`config.mk`:
```
export PLATFORM = ihp-sg13g2
export DESIGN_NAME = exec_ctrl
export DESIGN_NICKNAME = d
export VERILOG_FILES = /design/src/rtl/exec_ctrl.sv
export SDC_FILE = /design/constraint.sdc
export NUM_CORES = 1
export LEC_CHECK = 0
export BUFFER_PORTS_ARGS = -buffer_cell sg13g2_buf_2
export CAP_MARGIN = 20
export CORE_MARGIN = 25
export CORE_UTILIZATION = 41
export CTS_BUF_LIST = sg13g2_buf_4
export DETAILED_ROUTE_END_ITERATION = 6
export PLACE_DENSITY = 0.77
export SLEW_MARGIN = 20
export SYNTH_ARGS = -nofsm -noshare
export SYNTH_HDL_FRONTEND = slang
export SYNTH_SLANG_ARGS = --single-unit
export TNS_END_PERCENT = 5
```
`constraint.sdc`:
```
create_clock -name i_clk -period 1.25 [get_ports i_clk]
set_clock_uncertainty 0.2 [all_clocks]
set_input_delay 0.25 -clock i_clk [delete_from_list [all_inputs] [get_ports i_clk]]
set_output_delay 0.25 -clock i_clk [all_outputs]
set_load 0.005 [all_outputs]
```
`src/rtl/exec_ctrl.sv`:
```
// Execution controller: halt / free-run / single-step gating of the datapath advance enable.
// Optional PC breakpoint logic is built when EXEC_CTRL_BREAKPOINT_EN is defined.
module exec_ctrl #(
    parameter int unsigned STEP_W = 16
) (
    input  logic              i_clk,
    input  logic              i_reset,
    input  logic              i_cmd_valid,
    output logic              o_cmd_ready,
    input  logic [1:0]        i_cmd_op,
    input  logic [31:0]       i_cmd_arg,
    input  logic [31:0]       i_pc_atual,
    output logic              o_cpu_en,
    output logic              o_halted,
    output logic              o_bp_hit,
    output logic [STEP_W-1:0] o_steps_left
);

    localparam logic [1:0] OpHalt  = 2'b00;
    localparam logic [1:0] OpRun   = 2'b01;
    localparam logic [1:0] OpStep  = 2'b10;
    localparam logic [1:0] OpSetBp = 2'b11;

    typedef enum logic [1:0] {StHalt, StRun, StStep} state_e;

    state_e            r_state;
    state_e            w_state_nxt;
    logic [STEP_W-1:0] r_steps;
    logic [STEP_W-1:0] w_steps_nxt;
    logic              w_cmd_acc;
    logic              w_bp_match;
    logic              w_cpu_en;
    logic [STEP_W-1:0] w_step_k;
    logic              w_unused;

    assign w_step_k = i_cmd_arg[STEP_W-1:0];
    // Without the breakpoint option some inputs have no consumer.
    assign w_unused = ^{i_cmd_arg, i_pc_atual};

`ifdef EXEC_CTRL_BREAKPOINT_EN
    logic [31:0] r_bp_addr;
    logic [31:0] w_bp_addr_nxt;
    logic        r_bp_en;
    logic        w_bp_en_nxt;
    logic        r_skip;
    logic        w_skip_nxt;
    logic        r_bp_hit;
    logic        w_bp_hit_nxt;

    // Skip lets a resume execute the instruction sitting at the breakpoint address.
    assign w_bp_match = r_bp_en & (i_pc_atual == r_bp_addr) & ~r_skip;
    assign o_bp_hit   = r_bp_hit;
`else
    assign w_bp_match = 1'b0;
    assign o_bp_hit   = 1'b0;
`endif

    assign w_cpu_en     = (r_state != StHalt) & ~w_bp_match;
    assign o_cpu_en     = w_cpu_en;
    assign o_halted     = (r_state == StHalt);
    assign o_steps_left = r_steps;
    assign o_cmd_ready  = (r_state == StStep) ? (i_cmd_op == OpHalt) : 1'b1;
    assign w_cmd_acc    = i_cmd_valid & o_cmd_ready;

    always_comb begin
        w_state_nxt = r_state;
        w_steps_nxt = r_steps;
`ifdef EXEC_CTRL_BREAKPOINT_EN
        w_bp_addr_nxt = r_bp_addr;
        w_bp_en_nxt   = r_bp_en;
        w_skip_nxt    = r_skip;
        w_bp_hit_nxt  = r_bp_hit;
        if (w_cpu_en) begin
            w_skip_nxt = 1'b0;
        end
        if (w_cmd_acc && (i_cmd_op == OpSetBp)) begin
            w_bp_addr_nxt = {i_cmd_arg[31:1], 1'b0};
            w_bp_en_nxt   = i_cmd_arg[0];
        end
`endif
        if ((r_state != StHalt) && w_bp_match) begin
            w_state_nxt = StHalt;
            w_steps_nxt = '0;
`ifdef EXEC_CTRL_BREAKPOINT_EN
            w_bp_hit_nxt = 1'b1;
`endif
        end else if (w_cmd_acc && (i_cmd_op == OpHalt)) begin
            w_state_nxt = StHalt;
            w_steps_nxt = '0;
        end else if ((r_state == StStep) && w_cpu_en) begin
            w_steps_nxt = r_steps - STEP_W'(1);
            if (r_steps == STEP_W'(1)) begin
                w_state_nxt = StHalt;
            end
        end else if (w_cmd_acc && (r_state == StHalt)) begin
            if (i_cmd_op == OpRun) begin
                w_state_nxt = StRun;
`ifdef EXEC_CTRL_BREAKPOINT_EN
                w_bp_hit_nxt = 1'b0;
                w_skip_nxt   = 1'b1;
`endif
            end else if ((i_cmd_op == OpStep) && (|w_step_k)) begin
                w_state_nxt = StStep;
                w_steps_nxt = w_step_k;
`ifdef EXEC_CTRL_BREAKPOINT_EN
                w_bp_hit_nxt = 1'b0;
                w_skip_nxt   = 1'b1;
`endif
            end
        end
    end

    always_ff @(posedge i_clk) begin
        if (i_reset) begin
            r_state <= StHalt;
            r_steps <= '0;
        end else begin
            r_state <= w_state_nxt;
            r_steps <= w_steps_nxt;
        end
    end

`ifdef EXEC_CTRL_BREAKPOINT_EN
    always_ff @(posedge i_clk) begin
        if (i_reset) begin
            r_bp_addr <= '0;
            r_bp_en   <= 1'b0;
            r_skip    <= 1'b0;
            r_bp_hit  <= 1'b0;
        end else begin
            r_bp_addr <= w_bp_addr_nxt;
            r_bp_en   <= w_bp_en_nxt;
            r_skip    <= w_skip_nxt;
            r_bp_hit  <= w_bp_hit_nxt;
        end
    end
`endif

endmodule

```
# --- Word-level counts from Yosys, hierarchy flattened ---
# Index checks and enable logic that the tools add are counted.
word_totals:
  register_bits: 18
  latch_bits: 0
  mem_bits_rw: 0
  mem_bits_ro: 0
  input_bits: 69
  out_inout_bits: 20
  wordCells: 34
  memories: 0
op_classes:
  addsub: 1
  mul: 0
  div: 0
  magnitude_cmp: 0
  eq_ne: 6
  shift: 0
  n_mux: 10
  bitwise: 1
  n_reduce_logical: 14
op_table:
  columns: ["op", "n"]
  rows:
  - ["16-bit two-way mux", 4]
  - ["16-bit by 1-bit == test with 1-bit output, second input constant", 1]
  - ["16-bit OR reduction", 1]
  - ["16-bit by 1-bit subtractor with 16-bit output, second input constant", 1]
  - ["2-bit two-way mux", 5]
  - ["3-bit AND reduction", 2]
  - ["2-bit nonzero test", 3]
  - ["2-bit == test, second input constant", 2]
  - ["1-bit logical AND", 4]
  - ["2-bit zero test", 2]
  - ["3-bit nonzero test", 1]
  - ["2-bit by 1-bit == test with 1-bit output, second input constant", 1]
  - ["2-bit by 1-bit inequality test with 1-bit output, second input constant", 1]
  - ["2-bit inequality test, second input constant", 1]
  - ["2-bit OR reduction", 1]
  - ["1-bit AND", 1]
  - ["1-bit two-way mux", 1]

# --- Longest topological paths before layout ---
# Gate-level depths: netlist (run 1).
logic_depth:
  depth_word: 6
  ltp_mapped: 6
  depth_no_buf: 5

# --- Worst setup path after synthesis (run 1) ---
# OpenSTA, ideal clock, no wires.
synth_timing:
  path_kind: "input to register"
  start: "input port i_cmd_arg[3]"
  end: "register r_steps[11], in the netlist o_steps_left[11]"
  setup_ps: 116
  t_arrival_ps: 1021
  t_required_ps: 934
  path_slack_ps: -87
  cell_stages: 6
  n_path_buf: 1
  path_cell_list: "nor4_2 nand4_1 and2_1 buf_4 a221oi_1 and2_1"
synth_between:
  elab_chain_cells: 4
synth_lines:
  columns: ["element", "line", "rtl"]
  rows:
  - ["start: declaration", "11", "input logic [31:0] i_cmd_arg,"]
  - ["16-bit OR reduction", "102", "end else if ((i_cmd_op == OpStep) && (|w_step_k)) begin"]
  - ["1-bit logical AND", "102", null]
  - ["2-bit nonzero test (no source line)", null, null]
  - ["3-bit AND reduction (no source line)", null, null]
  - ["end signal: assignment", "119", "r_steps <= w_steps_nxt;"]
  - ["end: declaration", "28", "logic [STEP_W-1:0] r_steps;"]
# Every way passes these cells.
# A chain may end at the register's enable or synchronous reset.

# --- Worst setup path in the final report (run 1) ---
layout_timing:
  start: "input port i_cmd_arg[6]"
  end: "register r_steps[14], in the netlist o_steps_left[14]"
# Same word-level chain as after synthesis.

==> run metrics, run 1 <==
Worst path slowest cell=nand4_1; Post-layout nets=345; pins over their fanout limit=0; Max IR drop VDD=4.412 mV; total number of vias=1,535; Worst path max stage delay=0.21 ns; WS Path Type=in -> reg; Final WS setup=-0.05732 ns; Ports=89; Worst Hold Path Cells=4; Critical Path Sink Type=register; Max-Slew Margin vs Limit=between 90% and 100%; reg2reg end=o_steps_left[14]; P_leak=136.8 nW; Synth top cells by count=a21oi_1, dfrbpq_1, nor2_1; CTS Hold Bufs=0; Worst Tran Pin Value=0.2339 ns; Cells after Synth=150; worst setup path start=i_cmd_arg[6]; violated checks=setup timing; Detailed Route WL=6.289 mm; Die ar.=between 0.015 and 0.02 mm²; post-route antenna net violation count=0; #FFs+latches synth=18; area leader, netlist=dfrbpq_1; width of the chip=between 100 and 150 µm; share of cells above drive strength 1=27.17%; hold wc startpoint=i_cmd_arg[0]; Starting Density=42.35%; delay-heaviest family, CP=simple AND/OR/NAND/NOR gates; CP bufs+invs=3; clock transition at the registers of the reported paths=0.04 ns; H-Tree Level Count=2; clk sinks=18; num tapcells=0; Synth cell types=31; Max Freq=764.9 MHz; status=complete, but fails checks; RSZ-0062 raised after global routing=yes; Post-Synthesis Cell Area=0.002219 mm²; Top FF cell, synth=dfrbpq_1; num rows=19; 1st-iter DRT viols=around 120; worst reg2reg path depth=6; Critical Path, Cell by Cell=buf_2 > nor4_2 > nand4_1 > buf_1 > nand2_2 > buf_8 > nand3b_1 > a21oi_2; Required @ worst endpoint=~1.1 ns; Worst Setup Start Kind=input port; Hold Crit Class=in -> reg; most numerous cell in the Yosys netlist=a21oi_1; Final min period=1.307 ns; P&R area growth vs syn=52.82%; Core Region=0.005240 mm²; mean area per synthesized cell=14.79 µm²; crit path DAT=1.17 ns; r2r setup slk=-0.05 ns; synth top area cells=dfrbpq_1, a21oi_1, nor4_2; vias in the first global route=about 1,400; Seq/Total Area, Yosys=between 30% and 40%; fin cells=276; Slew Viols, Final=0; Residual DRC=0; cts bufs inserted=5; Die Y=123.6 µm; first-pass GRT wire length=9.518 mm; vias per inst=5.562; Root Buffer=buf_4; CP Max Fanout=7; grt total ovfl=0; Post-Place Cells=266; Worst Hold Path EP=o_steps_left[0]; gr usage total=5.446%; largest net degree at the start of global routing=9; number of max-cap violations=0; wire per inst=22.79 µm; TritonCTS clock tree=done; Period Utilization, post-route=104.6%; PortBufs=39; Placer Congestion=0.5160; Yosys warnings=1; DP HPWL=5.113 mm; initial antenna violation count=0; final hold viol count=0; worst-skew pair later-pin latency=0.18 ns; Yosys top cell area share=between 30% and 40%; CTS Buffer Depth=2; Final setup viols=12; ant diodes=0; pre-CTS setup slack=-0.2446 ns; pwr/cell area=between 400 and 500 mW/mm²; drt pass-1 iters=4; startpoint of the lowest-slack register-to-register path=r_state[1]
tightest hold or removal path: cells and delay by family:
kind | cells | cell delay [ns]
buffers and inverters | 3 | 0.15
AO/OA/AOI/OAI | 1 | 0.07
through the flow:
step / cell area, µm² / hold WS (ns) / total power (W) / utilization (%) / TNS, ns
global route: 3391 / 0.1295 / 0.001556 / 64.72 / -1.191
CTS: 3324 / 0.1195 / 0.001474 / 63.43 / -0.2174
finish: 3391 / 0.1212 / 0.001491 / 64.72 / -0.3446
global placement: 3163 / 0.1162 / 0.001163 / 60.35 / -3.020
floorplan: 2342 / 0.1004 / 0.001012 / - / -0.1059
detailed placement: 3163 / 0.1200 / 0.001173 / 60.35 / -3.349
per-layer routing:
metal | vias to the layer above | share of wire [%] | GRT usage [%] | wire length [µm]
Metal1 | 790 | - | - | -
Metal2 | 680 | 57 | 14.91 | 3580
Metal3 | 65 | 39 | 7.530 | 2434
Metal4 | 0 | 4.4 | 0.2381 | 274
Metal5 | - | 0 | 0 | 0
registers in the layout, summed over array words and instances (netlist names):
name,flops
o_steps_left,16
r_state,2
cell type report:
class	count	area (µm²)
fillers	276	1849
multi-input cells	114	1274
repair buffers	108	956.2
flip-flops and latches	18	885.4
tie cells	19	137.9
clock buffers	5	72.58
inverters	10	54.43
clock inverters	2	10.89
where the power goes:
group	switching, W	internal, W
clock network	0.000137	0.000152
registers	0.0000162	0.000824
logic	0.000186	0.000176
total	0.000339	0.00115
worst max-delay path by stage:
stage,end,slack (ns),cells past startpoint
finish,o_steps_left[14],-0.06,8
global route,o_steps_left[14],-0.14,6
CTS,o_steps_left[14],-0.03,8
detailed placement,o_steps_left[6],-0.24,8
global placement,o_steps_left[6],-0.23,8
floorplan,o_steps_left[11],-0.07,6
cells in the final DEF (no fill, tap or decap), types with 3 or more instances in the layout:
cell / count
buf_2: 43
a21o_1: 4
nor2_1: 16
nor2b_1: 5
a21oi_1: 19
nand2_1: 3
nand2b_1: 4
inv_1: 12
nand4_1: 3
a221oi_1: 3
a22oi_1: 3
nor3_1: 4
nand3b_1: 3
buf_4: 6
o21ai_1: 8
buf_8: 3
nor4_1: 3
nor4_2: 10
dfrbpq_1: 16
nand3_1: 5
tiehi: 18
buf_1: 60
timing repair:
item	4_1_cts	5_1_grt
pin swaps	8	11
setup endpoints to repair	13	18
setup buffers	1	2
gates resized for setup	7	10
logic make-up after synthesis:
family                 share of synthesized area, %
flip-flops                                    39.74
AND/OR/NAND/NOR                               33.04
buffers and inverters                         4.824
multiplexers                                  1.635
XOR/XNOR                                      1.962
other                                        0.6542
AO/OA/AOI/OAI                                 18.15
No activity file was read; power rests on OpenSTA's default activity.
==> run 2, diff against run 1 <==
--- a/config.mk
+++ b/config.mk
@@ -8,10 +8,10 @@
 export BUFFER_PORTS_ARGS = -buffer_cell sg13g2_buf_2
 export CAP_MARGIN = 20
 export CORE_MARGIN = 25
-export CORE_UTILIZATION = 41
+export CORE_UTILIZATION = 42
 export CTS_BUF_LIST = sg13g2_buf_4
 export DETAILED_ROUTE_END_ITERATION = 6
-export PLACE_DENSITY = 0.77
+export PLACE_DENSITY = 0.75
 export SLEW_MARGIN = 20
 export SYNTH_ARGS = -nofsm -noshare
 export SYNTH_HDL_FRONTEND = slang
==> constraint.sdc (replaced) <==
create_clock -name i_clk -period 1.69 [get_ports i_clk]
set_clock_uncertainty 0.2 [all_clocks]
set_input_delay 0.338 -clock i_clk [delete_from_list [all_inputs] [get_ports i_clk]]
set_output_delay 0.338 -clock i_clk [all_outputs]
set_load 0.005 [all_outputs]
==> run 2 against run 1 <==
Against the previous run: the run now ends clean; register-to-register slack gained 0.24 ns; sequential cell count is the same; via count shrank 15%; count of clock-buffer cells in the layout is the same; worst setup slack gained 0.25 ns; die area shrank 1.4%; design area shrank 18%; sequential share of layout area grew 5.5 points; global-route usage shrank 0.28 points; final cell count shrank 22%; critical endpoint is now o_cmd_ready; largest cell class unchanged; highest routed layer is now Metal5.
==> run metrics, run 2 (synthesized netlist as in run 1, its figures left out) <==
cts bufs inserted=5 (unchanged); Post-Place Cells=207 (-22%); share of cells above drive strength 1=26.17% (-1.0 points); commonest non-fill, non-tap cell in the layout=buf_2; Die ar.=0.01505 mm² (-1.4%); total number of vias=1,301 (-15%); Residual DRC=0 (unchanged); vias in the first global route=1,264 (-12%); grt total ovfl=0 (unchanged); Critical Path, Cell by Cell=nor2b_1 > buf_1 > o21ai_1 > buf_2; H-Tree Level Count=2 (unchanged); Worst Hold Path EP=o_steps_left[12]; Max Freq=roughly 670 MHz; Hold Crit Class=reg -> reg; Worst Tran Pin Value=0.3178 ns (+0.08389 ns); gr usage total=5.164% (-0.28 points); num rows=18 (-1); Final setup viols=0 (-12); wire per inst=26.40 µm (+16%); status=finished clean; CTS Hold Bufs=0 (unchanged); Starting Density=45.30% (+2.9 points); PortBufs=39 (unchanged); P&R area growth vs syn=25.59%; clock transition at the registers of the reported paths=0.04 ns (about the same); DR WL Metal4=205 µm (-25%); initial antenna violation count=0 (unchanged); WS Path Type=reg -> out; largest net degree at the start of global routing=9 (unchanged); Post-CTS Setup Inserts=0 (-1); commonest non-fill, non-tap cells in the layout=buf_2, a21oi_1, dfrbpq_1, tiehi, nor2_1; first-pass GRT wire length=8.791 mm (-7.6%); delay-heaviest family, CP=buffers and inverters; final hold viol count=0 (unchanged); FILL cells=282 (+2.2%); Period Utilization, post-route=88.74%; multi-input logic area=0.001216 mm² (-4.6%); vias per inst=6.079 (+9.3%); TritonCTS clock tree=done; Worst path max stage delay=0.26 ns (+0.05 ns); hold wc startpoint=o_steps_left[12]; Slew Viols, Final=0 (unchanged); Final min period=between 1 and 1.5 ns; Final WS setup=0.1902 ns (+0.2476 ns); clk sinks=18 (unchanged); max reg flops=16 (unchanged); worst-skew pair later-pin latency=0.19 ns (about the same); drt pass-1 iters=4 (unchanged); Detailed Route WL=5.649 mm (-10%); DRT Metal2 WL=3.208 mm (-10%); Setup Total Neg Slack=0 ns (+0.3446 ns); Max IR drop VDD=3.398 mV (-23%); r2r setup slk=0.19 ns (+0.24 ns); Required @ worst endpoint=1.15 ns (+0.04 ns); number of max-cap violations=0 (unchanged); Critical Path Sink Type=output port; Placer Congestion=0.5234 (+1.4%); startpoint of the lowest-slack register-to-register path=o_steps_left[4]; sequential cell area=881.8 µm² (-0.41%); DR WL Metal3=2.230 mm (-8.4%); Worst Setup Start Kind=register; ant diodes=0 (unchanged); Worst Hold Path Cells=2 (-2); WHS=0.1344 ns (+0.01327 ns); pwr/cell area=370.4 mW/mm² (-16%); width of the chip=122.7 µm (-0.71%); pins over their fanout limit=0 (unchanged); crit path DAT=0.96 ns (-0.21 ns); Root Buffer=buf_4; Post-layout nets=283 (-18%); DP HPWL=4.663 mm (-8.8%); CP Max Fanout=8 (+1); dpl cell area=0.002703 mm² (-15%); CP bufs+invs=2 (-1); 1st-iter DRT viols=117 (-1.7%); worst reg2reg path depth=5 (-1); RSZ-0062 raised after global routing=no; post-route antenna net violation count=0 (unchanged); Max-Slew Margin vs Limit=87.33% (-3.3 points); Die Y=122.7 µm (-0.71%); reg2reg end=o_steps_left[15]; pre-CTS setup slack=0.08249 ns (+0.3271 ns); CTS Buffer Depth=2 (unchanged); Ports=89 (unchanged); num tapcells=0 (unchanged); fin cells=214 (-22%); post-cts sizing count=0 (-7); post-route cell area=0.002787 mm² (-18%); Core Region=0.004899 mm² (-6.5%); Worst path slowest cell=dfrbpq_1; P_leak=143.0 nW (+4.5%)
## run 2: cell type report
class,instances,share of cell area (%)
timing repair buffer,46,14.84
sequential,18,31.64
multi-input combinational,114,43.62
tie,19,4.948
clock buffer,5,2.604
clock inverter,2,0.3906
inverter,10,1.953
## run 2: layer usage
| metal | part of all wire [%] | up-vias | GRT usage, % |
|---|---|---|---|
| Metal2 | 57 | 591 | 14.29 |
| Metal3 | 39 | 43 | 7.187 |
| Metal4 | 3.6 | 2 | 0 |
| Metal1 | - | 665 | - |
| Metal5 | 0.053 | - | 0 |
## run 2: how the worst max path moves through the flow
stage,slack (ns),end,from,cells after the start
5_1_grt,0.08,o_cmd_ready,r_state[1],4
3_3_place_gp,0.09,o_steps_left[13],i_cmd_arg[3],6
3_5_place_dp,0.08,o_steps_left[11],i_cmd_arg[3],6
4_1_cts,0.18,o_cmd_ready,r_state[1],4
6_report,0.19,o_cmd_ready,r_state[1],4
2_1_floorplan,0.26,o_steps_left[11],i_cmd_arg[3],6
## run 2: metrics by stage
step	power, W	utilization [%]
floorplan	0.0007488	-
global placement	0.0008178	55.19
detailed placement	0.0008244	55.19
CTS	0.001035	56.89
global route	0.001079	56.89
finish	0.001032	56.89
## run 2: tightest hold or removal path, stage by stage, from the launching register on
cell	delay, ns
dfrbpq_1	0.20
nand3_1	0.04
a21oi_1	0.06
## run 2: power by group
group          internal (W)  total (W)  switching, W
clock              0.000112   0.000212     0.0000999
sequential         0.000609   0.000634     0.0000247
combinational     0.0000859   0.000186      0.000100
total              0.000807    0.00103      0.000225
==> run 3, diff against run 2 <==
--- a/config.mk
+++ b/config.mk
@@ -7,11 +7,13 @@
 export LEC_CHECK = 0
 export BUFFER_PORTS_ARGS = -buffer_cell sg13g2_buf_2
 export CAP_MARGIN = 20
+export CELL_PAD_IN_SITES_DETAIL_PLACEMENT = 1
+export CELL_PAD_IN_SITES_GLOBAL_PLACEMENT = 1
 export CORE_MARGIN = 25
-export CORE_UTILIZATION = 42
+export CORE_UTILIZATION = 35
 export CTS_BUF_LIST = sg13g2_buf_4
 export DETAILED_ROUTE_END_ITERATION = 6
-export PLACE_DENSITY = 0.75
+export PLACE_DENSITY = 0.86
 export SLEW_MARGIN = 20
 export SYNTH_ARGS = -nofsm -noshare
 export SYNTH_HDL_FRONTEND = slang
==> run 3 against run 2 <==
Against the previous run: via count down 3.9%; count of clock-buffer cells in the layout unchanged; fmax up 1.3%.
==> run metrics, run 3 (synthesized netlist as in run 1, its figures left out) <==
worst reg2reg path depth=5 (unchanged); first-pass GRT wire length=8.791 mm (unchanged); largest net degree at the start of global routing=9 (unchanged); startpoint of the lowest-slack register-to-register path=o_steps_left[1]; Post-Place Cells=211 (+1.9%); P_leak=185.2 nW (+30%); crit path DAT=0.94 ns (-0.02 ns); Final min period=1.481 ns (-0.01923 ns); drt pass-1 iters=4 (unchanged); Worst Tran Pin Value=0.2854 ns (-0.03238 ns); CTS Hold Bufs=0 (unchanged); clock transition at the registers of the reported paths=0.04 ns (about the same); hold wc startpoint=o_steps_left[12]; Slew Viols, Final=0 (unchanged); status=finished clean; Worst path max stage delay=0.26 ns (about the same); gr usage total=4.734% (-0.43 points); P&R area growth vs syn=26.66%; initial antenna violation count=0 (unchanged); Worst Setup Start Kind=register; CP Max Fanout=8 (unchanged); total number of vias=1,250 (-3.9%); commonest non-fill, non-tap cell in the layout=buf_2; Worst path slowest cell=dfrbpq_1; share of cells above drive strength 1=25.69% (-0.48 points); ant diodes=0 (unchanged); worst-skew pair later-pin latency=0.19 ns (about the same); Post-layout nets=287 (+1.4%); Period Utilization, post-route=87.60% (-1.1 points); vias per inst=5.734 (-5.7%); number of max-cap violations=0 (unchanged); Final setup viols=0 (unchanged); pwr/cell area=368.1 mW/mm² (-0.60%); FILL cells=447 (+59%); Max-Slew Margin vs Limit=88.62% (+1.3 points); Max Freq=675.4 MHz (+1.3%); grt total ovfl=0 (unchanged); max reg flops=16 (unchanged); DRT Metal2 WL=3.391 mm (+5.7%); Worst Hold Path Cells=2 (unchanged); Die Y=129.6 µm (+5.7%); Core Region=0.005951 mm² (+21%); CTS Buffer Depth=2 (unchanged); H-Tree Level Count=2 (unchanged); Residual DRC=0 (unchanged); delay-heaviest family, CP=flip-flops; num rows=20 (+2); num tapcells=0 (unchanged); PortBufs=39 (unchanged); Post-CTS Setup Inserts=0 (unchanged); post-route antenna net violation count=0 (unchanged); wire per inst=26.68 µm (+1.1%); Placer Congestion=0.5029 (-3.9%); DP HPWL=4.828 mm (+3.5%); WS Path Type=reg -> out; Die ar.=0.01680 mm² (+12%); Root Buffer=buf_4; Critical Path, Cell by Cell=nor2b_1 > buf_1 > o21ai_1 > buf_2; Ports=89 (unchanged); DR WL Metal4=181 µm (-12%); commonest non-fill, non-tap cells in the layout=buf_2, a21oi_1, dfrbpq_1, tiehi, nor2_1; Setup Total Neg Slack=0 ns (unchanged); Max IR drop VDD=2.374 mV (-30%); clk sinks=18 (unchanged); fin cells=218 (+1.9%); TritonCTS clock tree=done; pins over their fanout limit=0 (unchanged); Required @ worst endpoint=1.15 ns (about the same); vias in the first global route=1,287 (+1.8%); 1st-iter DRT viols=71 (-39%); cts bufs inserted=5 (unchanged); reg2reg end=o_steps_left[15]; post-cts sizing count=0 (unchanged); Detailed Route WL=5.817 mm (+3.0%); CP bufs+invs=2 (unchanged); Critical Path Sink Type=output port; Worst Hold Path EP=o_steps_left[12]; DR WL Metal3=2.243 mm (+0.58%); RSZ-0062 raised after global routing=no; Hold Crit Class=reg -> reg; r2r setup slk=0.25 ns (+0.06 ns); Starting Density=37.29% (-8.0 points); final hold viol count=0 (unchanged); width of the chip=129.6 µm (+5.7%)
run 3: cell count changes in the layout (fill, tap and decap cells not counted), sizes merged:
cell,change
buf,+4
run 3: how the worst max path moves through the flow:
| stage | start | end | slack, ns | cells past startpoint |
|---|---|---|---|---|
| after floorplan | i_cmd_arg[3] | o_steps_left[11] | 0.26 | 6 |
| after global placement | i_cmd_arg[6] | o_steps_left[11] | 0.06 | 6 |
| after detailed placement | i_cmd_arg[6] | o_steps_left[11] | 0.05 | 6 |
| after CTS | r_state[1] | o_cmd_ready | 0.19 | 4 |
| after global routing | r_state[1] | o_cmd_ready | 0.10 | 4 |
| final | r_state[1] | o_cmd_ready | 0.21 | 4 |
run 3: stage by stage:
stage	hold slack [ns]	power, W	area [µm²]	setup WS (ns)	util [%]
after floorplan	0.1004	0.0007488	2342	0.2645	-
after global placement	0.1250	0.0008232	2727	0.05797	45.82
after detailed placement	0.1249	0.0008288	2727	0.05172	45.82
after CTS	0.1401	0.001045	2811	0.1906	47.23
after global routing	0.1511	0.001087	2811	0.1033	47.23
final	0.1417	0.001035	2811	0.2095	47.23
run 3: final cells by class:
| type | count | area [µm²] | area share, % |
|---|---|---|---|
| tie | 19 | 137.9 | 4.906 |
| clock inverter | 2 | 10.89 | 0.3873 |
| multi-input combinational | 114 | 1216 | 43.25 |
| timing repair buffer | 50 | 437.3 | 15.56 |
| clock buffer | 5 | 72.58 | 2.582 |
| inverter | 10 | 54.43 | 1.937 |
| sequential | 18 | 881.8 | 31.38 |
run 3: worst min-delay path: stages, from the launching register on:
cell and delay [ns]:
dfrbpq_1 0.20, nand3_1 0.05, a21oi_1 0.06
run 3: power breakdown:
group | switching (W) | internal, W | total [W]
Sequential | 0.0000247 | 0.000609 | 0.000634
Clock | 0.000101 | 0.000112 | 0.000213
Combinational | 0.000100 | 0.0000874 | 0.000187
run 3: layer usage:
| layer | vias up | part of all wire, % | global-route usage [%] |
|---|---|---|---|
| Metal3 | 38 | 39 | 6.595 |
| Metal4 | 0 | 3.1 | 0 |
| Metal5 | - | 0 | 0 |
| Metal2 | 542 | 58 | 13.10 |
| Metal1 | 670 | - | - |
